--- src/rtl/delay_and_sum_if.sv ---
// Sample-stream bundle for the two-channel delay-and-sum beamformer.
// The master drives samples and steering controls; the slave returns beams.
interface delay_and_sum_if #(
  parameter int DATA_WIDTH = 8,
  parameter int DEPTH      = 16
);
  localparam int AW = $clog2(DEPTH);

  logic                         in_valid;
  logic signed [DATA_WIDTH-1:0] in_left;
  logic signed [DATA_WIDTH-1:0] in_right;
  logic [AW-1:0]                delay_left;
  logic [AW-1:0]                delay_right;
  logic                         delay_load;
  logic                         avg_mode;
  logic                         out_valid;
  logic signed [DATA_WIDTH-1:0] out_data;
  logic                         out_sat;

  modport master (
    output in_valid, in_left, in_right,
    output delay_left, delay_right, delay_load,
    output avg_mode,
    input  out_valid, out_data, out_sat
  );

  modport slave (
    input  in_valid, in_left, in_right,
    input  delay_left, delay_right, delay_load,
    input  avg_mode,
    output out_valid, out_data, out_sat
  );
endinterface

--- src/rtl/delay_and_sum.sv ---
// Two-channel delay-and-sum beamformer: circular histories, steerable
// per-channel delay, saturating sum or average, FILL/RUN output gating.
module delay_and_sum #(
  parameter int DATA_WIDTH = 8,
  parameter int DEPTH      = 16
) (
  input logic            clk,
  input logic            reset,
  delay_and_sum_if.slave bus
);
  localparam int AW = $clog2(DEPTH);
  localparam int CW = AW + 1;
  localparam int DW = DATA_WIDTH;
  localparam logic [DW-1:0] SMAX = {1'b0, {(DW-1){1'b1}}};
  localparam logic [DW-1:0] SMIN = {1'b1, {(DW-1){1'b0}}};

  typedef enum logic {FILL, RUN} state_t;

  state_t state, state_d;

  logic signed [DW-1:0] mem_l [DEPTH];
  logic signed [DW-1:0] mem_r [DEPTH];

  logic [AW-1:0] wptr, dl, dr, dmax;
  logic [AW-1:0] s1_addr, s1_dl, s1_dr;
  logic [AW-1:0] ridx_l, ridx_r;
  logic [CW-1:0] fcnt, fcnt_d;
  logic          tick, emit;

  logic signed [DW-1:0] rd_l, rd_r;
  logic signed [DW:0]   sum;
  logic [DW-1:0]        res;
  logic                 sat;

  assign dmax = (dl > dr) ? dl : dr;

  always_comb begin
    fcnt_d  = fcnt;
    state_d = state;
    emit    = 1'b0;
    if (bus.in_valid && fcnt != CW'(DEPTH))
      fcnt_d = fcnt + 1'b1;
    unique case (state)
      FILL: begin
        // Count includes the current write: gate until the read is covered
        if (bus.in_valid && fcnt_d > {1'b0, dmax}) begin
          state_d = RUN;
          emit    = 1'b1;
        end
      end
      RUN: emit = bus.in_valid;
    endcase
  end

  always_ff @(posedge clk) begin
    if (reset) state <= FILL;
    else       state <= state_d;
  end

  always_ff @(posedge clk) begin
    if (reset) begin
      wptr    <= '0;
      fcnt    <= '0;
      dl      <= '0;
      dr      <= '0;
      tick    <= 1'b0;
      s1_addr <= '0;
      s1_dl   <= '0;
      s1_dr   <= '0;
    end else begin
      fcnt <= fcnt_d;
      tick <= emit;
      if (bus.in_valid) begin
        wptr    <= wptr + 1'b1;
        s1_addr <= wptr;
        s1_dl   <= dl;
        s1_dr   <= dr;
      end
      if (bus.delay_load) begin
        dl <= bus.delay_left;
        dr <= bus.delay_right;
      end
    end
  end

  always_ff @(posedge clk) begin
    if (!reset && bus.in_valid) begin
      mem_l[wptr] <= bus.in_left;
      mem_r[wptr] <= bus.in_right;
    end
  end

  assign ridx_l = s1_addr - s1_dl;
  assign ridx_r = s1_addr - s1_dr;
  assign rd_l   = mem_l[ridx_l];
  assign rd_r   = mem_r[ridx_r];
  assign sum    = {rd_l[DW-1], rd_l} + {rd_r[DW-1], rd_r};

  always_comb begin
    res = sum[DW-1:0];
    sat = 1'b0;
    if (bus.avg_mode) begin
      res = sum[DW:1];
    end else if (sum[DW] != sum[DW-1]) begin
      sat = 1'b1;
      res = sum[DW] ? SMIN : SMAX;
    end
  end

  always_ff @(posedge clk) begin
    if (reset) begin
      bus.out_valid <= 1'b0;
      bus.out_data  <= '0;
      bus.out_sat   <= 1'b0;
    end else begin
      bus.out_valid <= tick;
      if (tick) begin
        bus.out_data <= res;
        bus.out_sat  <= sat;
      end
    end
  end
endmodule

--- src/flat_wrapper.sv ---
// flat-port wrapper written by rule: the top's interface ports become plain ports
module delay_and_sum_flat 
#(
  parameter int DATA_WIDTH = 8,
  parameter int DEPTH      = 16
)
  (clk, reset, bus_in_valid, bus_in_left, bus_in_right, bus_delay_left, bus_delay_right, bus_delay_load, bus_avg_mode, bus_out_valid, bus_out_data, bus_out_sat);
  delay_and_sum_if #(.DATA_WIDTH(DATA_WIDTH), .DEPTH(DEPTH)) bus_i ();
  input logic clk;
  input logic reset;
  input wire logic [$bits(bus_i.in_valid)-1:0] bus_in_valid;
  input wire logic [$bits(bus_i.in_left)-1:0] bus_in_left;
  input wire logic [$bits(bus_i.in_right)-1:0] bus_in_right;
  input wire logic [$bits(bus_i.delay_left)-1:0] bus_delay_left;
  input wire logic [$bits(bus_i.delay_right)-1:0] bus_delay_right;
  input wire logic [$bits(bus_i.delay_load)-1:0] bus_delay_load;
  input wire logic [$bits(bus_i.avg_mode)-1:0] bus_avg_mode;
  output wire logic [$bits(bus_i.out_valid)-1:0] bus_out_valid;
  output wire logic [$bits(bus_i.out_data)-1:0] bus_out_data;
  output wire logic [$bits(bus_i.out_sat)-1:0] bus_out_sat;
  assign bus_i.in_valid = bus_in_valid;
  assign bus_i.in_left = bus_in_left;
  assign bus_i.in_right = bus_in_right;
  assign bus_i.delay_left = bus_delay_left;
  assign bus_i.delay_right = bus_delay_right;
  assign bus_i.delay_load = bus_delay_load;
  assign bus_i.avg_mode = bus_avg_mode;
  assign bus_out_valid = bus_i.out_valid;
  assign bus_out_data = bus_i.out_data;
  assign bus_out_sat = bus_i.out_sat;
  delay_and_sum #(.DATA_WIDTH(DATA_WIDTH), .DEPTH(DEPTH)) u_core (.clk(clk), .reset(reset), .bus(bus_i));
endmodule
--- config.mk ---
export PLATFORM = asap7
export DESIGN_NAME = delay_and_sum_flat
export DESIGN_NICKNAME = d
export VERILOG_FILES = /design/src/rtl/delay_and_sum_if.sv /design/src/rtl/delay_and_sum.sv /design/src/flat_wrapper.sv
export SDC_FILE = /design/constraint.sdc
export NUM_CORES = 1
export LEC_CHECK = 0
export ABC_AREA = 1
export ABC_CLOCK_PERIOD_IN_PS = 690
export BUFFER_PORTS_ARGS = -buffer_cell BUFx2_ASAP7_75t_R
export CAP_MARGIN = 20
export CORE_MARGIN = 3
export CORE_UTILIZATION = 55
export CORNER = BC
export DETAILED_ROUTE_END_ITERATION = 8
export PLACE_DENSITY = 0.84
export SYNTH_ARGS = -nofsm -noshare
export SYNTH_HDL_FRONTEND = slang
export SYNTH_SLANG_ARGS = --single-unit
--- constraint.sdc ---
# times in ps, capacitances in fF
create_clock -name clk -period 690 [get_ports clk]
set_clock_uncertainty 15 [all_clocks]
set_input_delay 0 -clock clk [delete_from_list [all_inputs] [get_ports clk]]
set_output_delay 0 -clock clk [all_outputs]
set_load 1 [all_outputs]
Word level (Yosys, flattened, before mapping)
Memory sizes are Yosys's and may differ from the RTL's.
Cells that the tools add are included.
W data, S select, Z words.
{ "op_classes": {"add_sub_neg": 5, "n_lt_le_gt_ge": 2, "eq_ne": 2, "n_mux": 12, "bitwise_logic": 1, "n_reduce_logical": 4} }
{ "ops": {"columns": ["operator", "count"], "rows": [
  ["$mux W8", 3],
  ["$add A8 B8 Y9", 1],
  ["$sub A4 B4 Y4", 2],
  ["$mux W1", 6],
  ["$add A5 B1 Y5 const B", 1],
  ["$gt A5 B4 Y1", 1],
  ["$mux W5", 1],
  ["$ne A5 B5 Y1 const B", 1],
  ["$add A4 B1 Y4 const B", 1],
  ["$gt A4 B4 Y1", 1],
  ["$mux W4", 1],
  ["$logic_and A1 B1 Y1", 3],
  ["$pmux W1 S2", 1],
  ["$logic_not A1 Y1", 1],
  ["$ne A1 B1 Y1", 1],
  ["$not A1 Y1", 1]
]} }
{ "word_totals": {"ff_bits": 41, "ramBits": 256, "inputBits": 29, "out_inout_bits": 10, "word_cells": 40, "memories": 2} }
{ "mem_list": {"columns": ["memory", "words", "width", "read_ports", "rd_clocked_by_memory_dff", "wr", "line_no", "text"], "rows": [
  ["u_core.mem_l", 16, 8, 1, 0, 1, "delay_and_sum.sv:21", "logic signed [DW-1:0] mem_l [DEPTH];"],
  ["u_core.mem_r", 16, 8, 1, 0, 1, "delay_and_sum.sv:22", "logic signed [DW-1:0] mem_r [DEPTH];"]
]} }

Depth between registers and ports, before layout
Gate-level depths: netlist of run 1.
{ "logic_depth": {"ltp_word": 7, "ltp_mapped": 25, "depth_no_buf": 23} }

Least setup slack after synthesis of run 1
OpenSTA, ideal clock, no wires.
{ "synth_timing": {"path_type": "reg2reg", "from": "register u_core.s1_dr[0]", "to": "register u_core.bus.out_data[2] (netlist name)", "setup_time_ps": 15.0, "arrival_ps": 469.2, "required_ps": 660.0, "slack_ps": 190.8, "path_stages_with_launch": 25, "path_buffers": 2, "period_less_slack_ps": 499.2, "path_cell_list": "DFFHQNx1 -> INVx1 -> NAND2x2 -> FAx1 -> BUFx2 -> INVx2 -> BUFx2 -> AOI21x1 -> OAI21x1 -> AOI21x1 -> OAI21x1 -> NAND2x1 -> XOR2x2 -> NAND2x1 -> OAI21x1 -> AO21x1 -> OA21x2 -> FAx1 -> NOR2x1 -> AND2x2 -> NOR2x1 -> INVx1 -> AO21x1 -> AO21x1 -> AND2x2"} }
{ "synth_via": {"elab_chain_len": 6, "elab_cells_between_ends": 7, "cone_classes": "add/sub (2); eq/ne (1); mux (3); memory (1)"} }
{ "synth_rtl": {"columns": ["item", "line_no", "text"], "rows": [
  ["from (decl)", "delay_and_sum.sv:25", "logic [AW-1:0] s1_addr, s1_dl, s1_dr;"],
  ["from (signal assigned)", "delay_and_sum.sv:77", "s1_dr <= dr;"],
  ["$sub A4 B4 Y4 (*)", "delay_and_sum.sv:94", "assign ridx_r = s1_addr - s1_dr;"],
  ["$mem_v2 Z16 W8 (*)", null, null],
  ["$add A8 B8 Y9 (*)", "delay_and_sum.sv:97", "assign sum = {rd_l[DW-1], rd_l} + {rd_r[DW-1], rd_r};"],
  ["$mux W8 / $ne A1 B1 Y1 (equally long branches)", "delay_and_sum.sv:106, delay_and_sum.sv:104", null],
  ["$mux W8", "delay_and_sum.sv:104", "end else if (sum[DW] != sum[DW-1]) begin"],
  ["$mux W8 (*)", "delay_and_sum.sv:102", "if (bus.avg_mode) begin"]
]} }
Every way passes the cells marked *; elsewhere a longest branch is shown, timed or not.
A chain may end at the register's enable or synchronous reset.

Worst setup path after layout of run 1
{ "layout_timing": {"from": "register u_core.s1_addr[0]", "to": "register u_core.bus.out_data[2] (netlist name)"} }
{ "layout_via": {"elab_chain_len": 6, "elab_cells_between_ends": 9, "cone_classes": "add/sub (3); eq/ne (1); mux (3); memory (2)"} }
{ "layout_rtl": {"columns": ["item", "line_no", "text"], "rows": [
  ["from (decl)", "delay_and_sum.sv:25", null],
  ["from (signal assigned)", "delay_and_sum.sv:75", "s1_addr <= wptr;"],
  ["$sub A4 B4 Y4, on equally long branches", "delay_and_sum.sv:93, delay_and_sum.sv:94", null],
  ["$mem_v2 Z16 W8, on equally long branches", null, null],
  ["$add A8 B8 Y9 (*)", "delay_and_sum.sv:97", null],
  ["$mux W8 / $ne A1 B1 Y1 (equally long branches)", "delay_and_sum.sv:106, delay_and_sum.sv:104", null],
  ["$mux W8", "delay_and_sum.sv:104", null],
  ["$mux W8 (*)", "delay_and_sum.sv:102", null]
]} }
Marks and branches as above.

==> results of run 1 <==
logic make-up after synthesis:
family	count (synthesis)	synth area share
compound gates	671	0.304
xor+xnor	27	0.0197
fa+ha+maj	6	0.00479
buf+inv	355	0.0905
flops	297	0.385
simple gates	497	0.196
worst register-to-register path, stage delays in order (launching register included):
cell and delay, ps:
DFFHQNx1 60, NAND2x2 25, FAx1 50, INVx2 63, OA21x2 58, OAI21x1 9, AOI21x1 12, OAI21x1 10
NAND2x1 21, XOR2x1 26, NAND2x1 11, OAI21x1 15, AO21x1 15, OA21x2 18, FAx1 53, NOR2x1 24
AND2x2 23, NOR2x1 10, INVx1 18, AO21x1 20, AO21x1 15, AND2x2 14
state kept, by name, indices dropped and copies added, names as in the netlist, 4 cells and up:
signal / flops
u_core.bus.out_data: 8
u_core.mem_r: 128
u_core.dl: 4
u_core.s1_addr: 4
u_core.fcnt: 5
u_core.mem_l: 128
u_core.s1_dr: 4
u_core.dr: 4
u_core.s1_dl: 4
u_core.wptr: 4
path summary, 6_finish.rpt:
| path | from | endpoint | slack (ps) | depth (start not counted) |
|---|---|---|---|---|
| worst max register to register | u_core.s1_addr[0]$_SDFFE_PP0P_ | u_core.bus.out_data[2]$_SDFFE_PP0P_ | 97 | 21 |
| worst max-delay path | u_core.s1_addr[0]$_SDFFE_PP0P_ | u_core.bus.out_data[2]$_SDFFE_PP0P_ | 97 | 21 |
| worst min register to register | u_core.dl[1]$_SDFFE_PP0P_ | u_core.s1_dl[1]$_SDFFE_PP0P_ | 26 | 1 |
| worst min-delay path | bus_in_left[3] | u_core.mem_l[7][3]$_DFFE_PP_ | 4 | 8 |
area by class of cell:
class / instances / area share
Sequential cell: 297 / 0.342
Multi-Input combinational cell: 1201 / 0.466
Clock buffer: 58 / 0.0313
Inverter: 234 / 0.0411
Clock inverter: 4 / 0.00322
Timing Repair Buffer: 300 / 0.0991
Tap cell: 148 / 0.0170
metrics by stage:
stage | instance area, sq um | hold WS [ps]
floorplan | 225 | -14.1
global placement | 223 | 1.78
detailed placement | 227 | 2.00
CTS | 253 | 0.403
global route | 253 | 0.142
finish | 253 | 3.79
power by group through the flow:
| stage | clock, mW | combinational [mW] | sequential [mW] |
|---|---|---|---|
| floorplan | 0 | 0.478 | 0.775 |
| global placement | 0 | 0.521 | 0.777 |
| detailed placement | 0 | 0.527 | 0.778 |
| CTS | 0.522 | 0.559 | 0.758 |
| global route | 0.544 | 0.585 | 0.759 |
| finish | 0.521 | 0.565 | 0.757 |
cells in the final DEF, fill, tap and decap left out, types with 7 or more instances in the layout:
| cell | instances |
|---|---|
| BUFx4f | 9 |
| AO21x1 | 254 |
| BUFx2 | 280 |
| NOR2x1 | 232 |
| BUFx6f | 12 |
| OAI21x1 | 111 |
| XOR2x2 | 13 |
| INVx1 | 230 |
| AND3x1 | 13 |
| AND2x2 | 15 |
| BUFx3 | 8 |
| DFFHQNx1 | 297 |
| OA21x2 | 184 |
| BUFx12f | 9 |
| NAND2x1 | 220 |
| NAND3x1 | 7 |
| AOI21x1 | 112 |
| XNOR2x2 | 8 |
| BUFx8 | 31 |
per-layer routing:
metal	GRT usage	routed length, microns	up-vias
M3	0.183	2530	940
M7	0	0	-
M5	0.0198	158	2
M1	-	-	6356
M4	0.0183	520	136
M6	0	0	0
M2	0.173	1600	8699
timing repair:
action / in CTS / in global routing
hold endpoints to repair: 295 / 2
resized for setup: 0 / 0
hold buffers: 228 / 1
setup endpoints to repair: 0 / 0
==> flow_metrics.py, run 1 <==
metrics = {
    "route": {
        "num_vias": 16100,
        "wirelength_microns": 4810,
        "wl_per_cell_microns": 2.14,
        "viasPerCell": 7.20,
        "ant_nets": 0,
        "drtIter0Drc": 326,
        "firstDrtPassIters": 4,
        "drc_errors": 0,
    },
    "die": {
        "rows": 74,
        "die_h_microns": 26.2,
        "die_w_microns": 26.2,
        "ios": 39,
        "die_area_sq_um": 688,
        "coreArea_sq_um": 404,
        "floorplan.initialDensity": 0.558,
    },
    "setup_path": {
        "worstSetupEndpointType": "flip-flop",
        "critPathArrivalTime_ps": 645,
        "crit_family": "compound AO/OA/AOI/OAI gates",
        "critPathBufInv": 2,
        "worstPathMaxFanout": 37,
        "worstSetupPathType": "reg2reg",
        "startpoint_type": "flip-flop",
        "slowest_delay_ps": 63,
        "required_ps": 742,
        "slowest_stage": "INVx2",
        "crit_chain": "NAND2x2 > FAx1 > INVx2 > OA21x2 > OAI21x1 > AOI21x1 > OAI21x1 > NAND2x1 > XOR2x1 > NAND2x1 > OAI21x1 > AO21x1 > OA21x2 > FAx1 > NOR2x1 > AND2x2 > NOR2x1 > INVx1 > AO21x1 > AO21x1 > AND2x2",
    },
    "global_route": {
        "grt_max_degree": 76,
        "track_usage": 0.0822,
        "grt_pass1_vias": 15000,
        "grt_overflow": 0,
        "grt_pass1_wl_microns": 7570,
    },
    "clock_network": {
        "htreeDepth": 2,
        "cts_tree": "built",
        "root_buffer": "BUFx4",
        "clk_latency_ps": 77,
        "cts_buffer_depth": 3,
        "cts_made_buffers": 36,
        "clock_sinks": 297,
        "cts_setup_buffers": 0,
        "clkTransAtPathRegs_ps": 12,
    },
    "placed_design": {
        "portBuffers": 38,
        "gp_congestion": 0.556,
        "preCtsSetupSlack_ps": 124,
        "hpwl_microns": 3050,
        "dp_cells": 1949,
    },
    "synth": {
        "ys_ff_latch": 297,
        "ys_warn_count": 1,
        "syn_area_per_cell_sq_um": 0.122,
        "synth_cell_type_count": 35,
        "synthesis.nets": 1886,
        "synth_most_common_cell": "DFFHQNx1",
        "async_flop_share": 0,
        "yosysTopAreaCell": "DFFHQNx1",
        "netlist_instances": 1853,
        "ys.flop_type": "DFFHQNx1",
        "netlist_top_cells_count": "297 x DFFHQNx1, 254 x AO21x1, 232 x NOR2x1, 230 x INVx1, 220 x NAND2x1",
        "synth_area_leaders": "DFFHQNx1 38%, AO21x1 9.9%, NOR2x1 9.0%",
        "synth_area_sq_um": 225,
        "ys_seq_area_frac": 0.385,
        "synth.top_cell.area_share": 0.385,
    },
    "power": {
        "pwr-share-seq": 0.411,
        "power_mw": 1.84,
        "netSwitchingFraction": 0.321,
        "p_per_area_nw_per_um2": 7270,
        "p_leak_nw": 166,
        "p_int_mw": 1.25,
        "clock_power_share": 0.282,
        "ir_worst_vdd_uv": 2520,
        "p_sw_mw": 0.592,
        "pwr-share-comb": 0.307,
    },
    "final_layout": {
        "drive_gt1_frac": 0.285,
        "seq_area_sq_um": 86.6,
        "area_growth_pct": 12.5,
        "antenna_cells": 0,
        "multi_input_area_sq_um": 118,
        "finalNonFillerCells": 2242,
        "nNetsFinal": 2103,
        "utilization": 0.628,
        "nFillCells": 1903,
    },
    "timing": {
        "worst_pin_slew_ps": 181,
        "setup_tns_ps": 0,
        "fin_crit_ps": 593,
        "post-route-period-util": 0.860,
        "grt_setup_unrepaired": "no",
        "hold_viol_final": 0,
        "fin_ws_ps": 96.7,
        "slew_viol_final": 0,
        "slew_headroom": 0.435,
        "timing.fmax_mhz": 1690,
        "finalSetupViolations": 0,
    },
    "status": {
        "outcome": "complete, no violations",
    },
    "worst_hold_path": {
        "hp-class": "in2reg",
    },
    "job": {
        "drv_cap": 0,
    },
}
No activity file was read; power rests on OpenSTA's default activity.
==> run 2: changes to the inputs <==
CTS_BUF_LIST = BUFx16f_ASAP7_75t_R   (was unset)
==> run 2 against run 1 <==
Against the previous run: critical endpoint unchanged; sequential share of layout area is 0.88 points higher; critical path depth stayed put; clock power is 8.6% lower; first-iteration DRC count is 17% higher; worst setup slack improved by 1.4 ps; global-route usage is 0.31 points lower; non-clock buffer count down 58.
==> flow_metrics.py, run 2 (synthesis gave the netlist of run 1 again) <==
metrics = {
    "clock_network": {
        "clk_latency_ps": 58,
        "htreeDepth": 1,
        "post_cts_resize_count": 0,
        "cts_made_buffers": 17,
        "cts_buffer_depth": 3,
        "clock_sinks": 297,
        "cts_tree": "built",
        "clkTransAtPathRegs_ps": 18,
        "cts_setup_buffers": 0,
        "root_buffer": "BUFx16f",
    },
    "timing": {
        "slew_headroom": 0.0390,
        "post-route-period-util": 0.858,
        "setup_tns_ps": 0,
        "slew_viol_final": 0,
        "finalSetupViolations": 0,
        "timing.fmax_mhz": 1690,
        "hold_viol_final": 0,
        "hold-worst-slack_ps": 2.53,
        "worst_pin_slew_ps": 308,
        "grt_setup_unrepaired": "no",
        "fin_crit_ps": 592,
    },
    "power": {
        "clock_power_share": 0.266,
        "ir_worst_vdd_uv": 2650,
        "p_int_mw": 1.20,
        "p_sw_mw": 0.590,
        "pwr-share-seq": 0.422,
        "netSwitchingFraction": 0.330,
        "pwr-share-comb": 0.312,
        "p_leak_nw": 164,
        "p_per_area_nw_per_um2": 7240,
    },
    "setup_path": {
        "worstPathMaxFanout": 75,
        "r2r-start": "u_core.s1_addr[0]$_SDFFE_PP0P_",
        "critPathArrivalTime_ps": 629,
        "worstSetupPathType": "reg2reg",
        "crit_start": "u_core.s1_addr[0]$_SDFFE_PP0P_",
        "cp-endpoint": "u_core.bus.out_data[2]$_SDFFE_PP0P_",
        "r2r-end": "u_core.bus.out_data[2]$_SDFFE_PP0P_",
        "required_ps": 727,
        "ff2ff_setup_slack_ps": 98,
        "reg2reg_depth": 21,
        "startpoint_type": "flip-flop",
        "worstSetupEndpointType": "flip-flop",
    },
    "final_layout": {
        "nNetsFinal": 2026,
        "nFillCells": 1922,
        "antenna_cells": 0,
        "reg_top3": "u_core.mem_l: 128 flops, u_core.mem_r: 128 flops, u_core.bus.out_data: 8 flops",
        "multi_input_area_sq_um": 118,
        "seq_area_sq_um": 86.6,
        "final_cell_mix": "297 x DFFHQNx1, 254 x AO21x1, 232 x NOR2x1, 231 x INVx1, 220 x NAND2x1",
        "drive_gt1_frac": 0.252,
        "area_growth_pct": 9.69,
        "final_common_cell": "DFFHQNx1",
    },
    "placed_design": {
        "portBuffers": 38,
        "hpwl_microns": 3050,
        "gp_congestion": 0.556,
    },
    "route": {
        "drtIter0Drc": 381,
        "wl_m2_microns": 1570,
        "ant_nets": 0,
        "highest_layer": "M6",
        "routed-wl-m3_microns": 2490,
        "wl_m4_microns": 486,
        "wl_per_cell_microns": 2.17,
        "drc_errors": 0,
        "wirelength_microns": 4680,
        "num_vias": 15700,
        "firstDrtPassIters": 4,
        "viasPerCell": 7.29,
    },
    "die": {
        "ios": 39,
        "die_area_sq_um": 688,
        "rows": 74,
        "floorplan.initialDensity": 0.558,
        "die_w_microns": 26.2,
        "coreArea_sq_um": 404,
        "die_h_microns": 26.2,
    },
    "job": {
        "drv_cap": 0,
    },
    "global_route": {
        "grt_overflow": 0,
        "grt_max_degree": 76,
        "track_usage": 0.0791,
        "grt_pass1_vias": 14500,
        "grt_pass1_wl_microns": 7340,
    },
    "worst_hold_path": {
        "hp-class": "in2reg",
        "min_path_cells": 6,
    },
    "status": {
        "outcome": "complete, no violations",
    },
}
-- run 2: cell types whose count changed in the layout (fill, tap and decap cells not counted) --
cell | before | now
BUFx2 | 280 | 208
BUFx8 | 31 | 0
BUFx16f | 0 | 17
BUFx4f | 9 | 0
BUFx4 | 5 | 0
INVx2 | 2 | 7
INVx5 | 0 | 3
BUFx10 | 3 | 4
CKINVDCx5p33 | 1 | 0
CKINVDCx6p67 | 1 | 0
INVx1 | 230 | 231
INVx3 | 2 | 3
INVx8 | 0 | 1
-- run 2: layer usage --
layer | GRT usage | up-vias
M1 | - | 6189
M2 | 0.171 | 8471
M3 | 0.179 | 912
M4 | 0.0120 | 121
M5 | 0.0157 | 2
M6 | 0 | 0
M7 | 0 | -
-- run 2: worst max-delay path, stage by stage, from the launching register on --
cell and delay [ps]:
DFFHQNx1 63, XOR2x2 30, BUFx6f 19, AOI21x1 37, OAI21x1 16, AOI21x1 14, OAI21x1 13, NAND2x2 20
NOR2x1 14, NOR2x1 10, AOI21x1 10, OAI21x1 15, AO21x1 15, OA21x2 18, FAx1 54, NOR2x1 24
AND2x2 23, NOR2x1 10, INVx1 18, AO21x1 19, AO21x1 15, AND2x2 14
-- run 2: repair_timing --
action                                  4_1_cts  5_1_grt
endpoints found under the setup margin        0        0
hold buffers                                170        0
hold endpoints to repair                    269        0
-- run 2: area by class of cell --
class                      instances  share of cell area
timing repair buffer             242              0.0851
multi-input combinational       1201               0.479
sequential                       297               0.351
tap                              148              0.0175
clock buffer                      17              0.0221
inverter                         234              0.0421
clock inverter                    13             0.00407
-- run 2: worst min-delay path by stage --
stage	slack [ps]	end	start
after floorplan	-14	u_core.bus.out_valid$_SDFF_PP0_	reset
after global placement	2	u_core.dl[2]$_SDFFE_PP0P_	bus_delay_left[2]
after detailed placement	2	u_core.dl[2]$_SDFFE_PP0P_	bus_delay_left[2]
after CTS	0.4	u_core.mem_r[15][0]$_DFFE_PP_	bus_in_right[0]
after global routing	4	u_core.mem_l[15][2]$_DFFE_PP_	bus_in_left[2]
final	3	u_core.mem_r[15][0]$_DFFE_PP_	bus_in_right[0]
-- run 2: power groups by stage --
| stage | clock network [mW] | registers, mW | logic, mW |
|---|---|---|---|
| after floorplan | 0 | 0.775 | 0.478 |
| after global placement | 0 | 0.777 | 0.521 |
| after detailed placement | 0 | 0.778 | 0.527 |
| after CTS | 0.477 | 0.757 | 0.551 |
| after global routing | 0.494 | 0.757 | 0.577 |
| final | 0.476 | 0.756 | 0.558 |
-- run 2: per-stage QoR --
step	std cells	utilization	worst slack [ps]	area, sq um	total power, mW
6_report	2152	0.612	98.2	247	1.79
3_5_place_dp	1949	0.564	124	227	1.31
4_1_cts	2149	0.610	124	246	1.78
5_1_grt	2152	0.612	79.8	247	1.83
2_1_floorplan	1853	-	191	225	1.25
3_3_place_gp	1929	0.554	133	223	1.30
==> run 3: changes to the inputs <==
BUFFER_PORTS_ARGS = unset   (was -buffer_cell BUFx2_ASAP7_75t_R)
CORE_UTILIZATION = 37   (was 55)
DONT_BUFFER_PORTS = 1   (was unset)
PLACE_DENSITY = 0.64   (was 0.84)
==> run 3 against run 2 <==
Against the previous run: final cell count up 1.3%; routed wire length is 5.6% higher; sequential power about the same; total power up 1.3%; global-route usage decreased by 1.7 points; via count fell by 1.8%.
==> flow_metrics.py, run 3 (synthesis gave the netlist of run 1 again) <==
metrics = {
    "timing": {
        "worst_pin_slew_ps": 170,
        "setup_tns_ps": 0,
        "finalSetupViolations": 0,
        "post-route-period-util": 0.832,
        "fin_crit_ps": 574,
        "hold_viol_final": 0,
        "grt_setup_unrepaired": "no",
        "timing.fmax_mhz": 1740,
        "slew_headroom": 0.468,
        "fin_ws_ps": 116,
        "slew_viol_final": 0,
    },
    "setup_path": {
        "critPathArrivalTime_ps": 612,
        "slowest_delay_ps": 59,
        "required_ps": 728,
        "worstSetupPathType": "reg2reg",
        "crit_chain": "NAND2x1 > FAx1 > INVx1 > BUFx6f > AOI21x1 > OAI21x1 > AOI21x1 > OAI21x1 > NAND2x1 > NAND2x1 > NAND2x1 > AOI21x1 > OAI21x1 > AO21x1 > OA21x2 > FAx1 > NOR2x1 > AND2x2 > NOR2x1 > INVx1 > AO21x1 > AO21x1 > AND2x2",
        "crit_top_cell": "NAND2x1",
        "slowest_stage": "DFFHQNx1",
        "worstSetupEndpointType": "flip-flop",
        "worstPathMaxFanout": 19,
        "startpoint_type": "flip-flop",
    },
    "final_layout": {
        "nFillCells": 2966,
        "final_cell_mix": "297 x DFFHQNx1, 254 x AO21x1, 232 x INVx1, 232 x NOR2x1, 220 x NAND2x1",
        "nNetsFinal": 2022,
        "antenna_cells": 0,
        "finalNonFillerCells": 2179,
        "area_growth_pct": 9.56,
        "final_common_cell": "DFFHQNx1",
        "reg_top3": "u_core.mem_l: 128 flops, u_core.mem_r: 128 flops, u_core.bus.out_data: 8 flops",
        "drive_gt1_frac": 0.250,
    },
    "route": {
        "ant_nets": 0,
        "num_vias": 15400,
        "wirelength_microns": 4940,
        "drc_errors": 0,
        "drtIter0Drc": 248,
        "wl_per_cell_microns": 2.27,
        "firstDrtPassIters": 4,
        "viasPerCell": 7.07,
    },
    "clock_network": {
        "cts_buffer_depth": 3,
        "root_buffer": "BUFx16f",
        "cts_setup_buffers": 0,
        "cts_tree": "built",
        "clkTransAtPathRegs_ps": 16,
        "clock_sinks": 297,
        "clk_latency_ps": 59,
        "htreeDepth": 1,
        "cts_made_buffers": 17,
        "post_cts_resize_count": 0,
    },
    "global_route": {
        "grt_pass1_vias": 14400,
        "grt_overflow": 0,
        "grt_max_degree": 44,
        "grt_pass1_wl_microns": 7580,
        "track_usage": 0.0621,
    },
    "worst_hold_path": {
        "hp-class": "in2reg",
    },
    "die": {
        "die_h_microns": 30.7,
        "ios": 39,
        "die_area_sq_um": 941,
        "floorplan.initialDensity": 0.376,
        "rows": 90,
        "die_w_microns": 30.7,
        "coreArea_sq_um": 598,
    },
    "placed_design": {
        "preCtsSetupSlack_ps": 121,
        "hpwl_microns": 3130,
        "portBuffers": 0,
        "dp_cells": 1944,
        "gp_congestion": 0.555,
    },
    "status": {
        "outcome": "complete, no violations",
    },
    "power": {
        "ir_worst_vdd_uv": 2650,
        "p_per_area_nw_per_um2": 7340,
        "p_leak_nw": 160,
        "power_mw": 1.81,
    },
    "job": {
        "drv_cap": 0,
    },
}
==> run 3: area by class of cell <==
| cell class | instances | area, sq um | area share |
|---|---|---|---|
| clock buffer | 19 | 6.09 | 0.0247 |
| inverter | 234 | 10.4 | 0.0422 |
| sequential | 297 | 86.6 | 0.351 |
| clock inverter | 10 | 0.846 | 0.00343 |
| multi-input combinational | 1201 | 118 | 0.479 |
| timing repair buffer | 238 | 19.3 | 0.0784 |
| tap | 180 | 5.25 | 0.0213 |
==> run 3: power by group <==
group          total, mW  internal (mW)  leakage [nW]  switching, mW
Sequential         0.756          0.729          45.1         0.0269
Clock              0.496          0.257          6.58          0.239
Combinational      0.560          0.237           108          0.323
Total               1.81           1.22           160          0.590
==> run 3: final timing paths <==
path	cells after the start	end	startpoint	slack [ps]
worst min-delay path	6	u_core.mem_r[11][0]$_DFFE_PP_	bus_in_right[0]	4
worst max register to register	23	u_core.bus.out_data[2]$_SDFFE_PP0P_	u_core.s1_addr[0]$_SDFFE_PP0P_	116
worst max-delay path	23	u_core.bus.out_data[2]$_SDFFE_PP0P_	u_core.s1_addr[0]$_SDFFE_PP0P_	116
worst min register to register	2	u_core.s1_dl[1]$_SDFFE_PP0P_	u_core.dl[1]$_SDFFE_PP0P_	29
==> run 3: critical path, delay by kind of cell (launching register included) <==
kind	cells	cell delay, ps
AOI/OAI and AO/OA	10	147
and+or+nand+nor	8	133
buffers and inverters	3	117
adders and majority gates	2	90
DFF	1	59
==> run 3: stage by stage <==
stage | hold slack [ps] | instance area, sq um | utilization
global placement | -16.0 | 223 | 0.372
CTS | 0.945 | 247 | 0.412
finish | 4.32 | 247 | 0.412
floorplan | -14.1 | 225 | -
global route | 4.39 | 247 | 0.412
detailed placement | -15.8 | 225 | 0.376
==> run 3: repair_timing <==
action                                  4_1_cts  5_1_grt
endpoints found under the setup margin        0        0
hold endpoints to repair                    297        0
hold buffers                                206        0
==> run 3: routing by layer <==
layer / wire [microns] / part of all wire / global-route usage
M2: 1930 / 0.39 / 0.139
M3: 2570 / 0.52 / 0.138
M4: 292 / 0.059 / 0.00785
M5: 148 / 0.030 / 0.0123
M6: 0 / 0 / 0
M7: 0 / 0 / 0
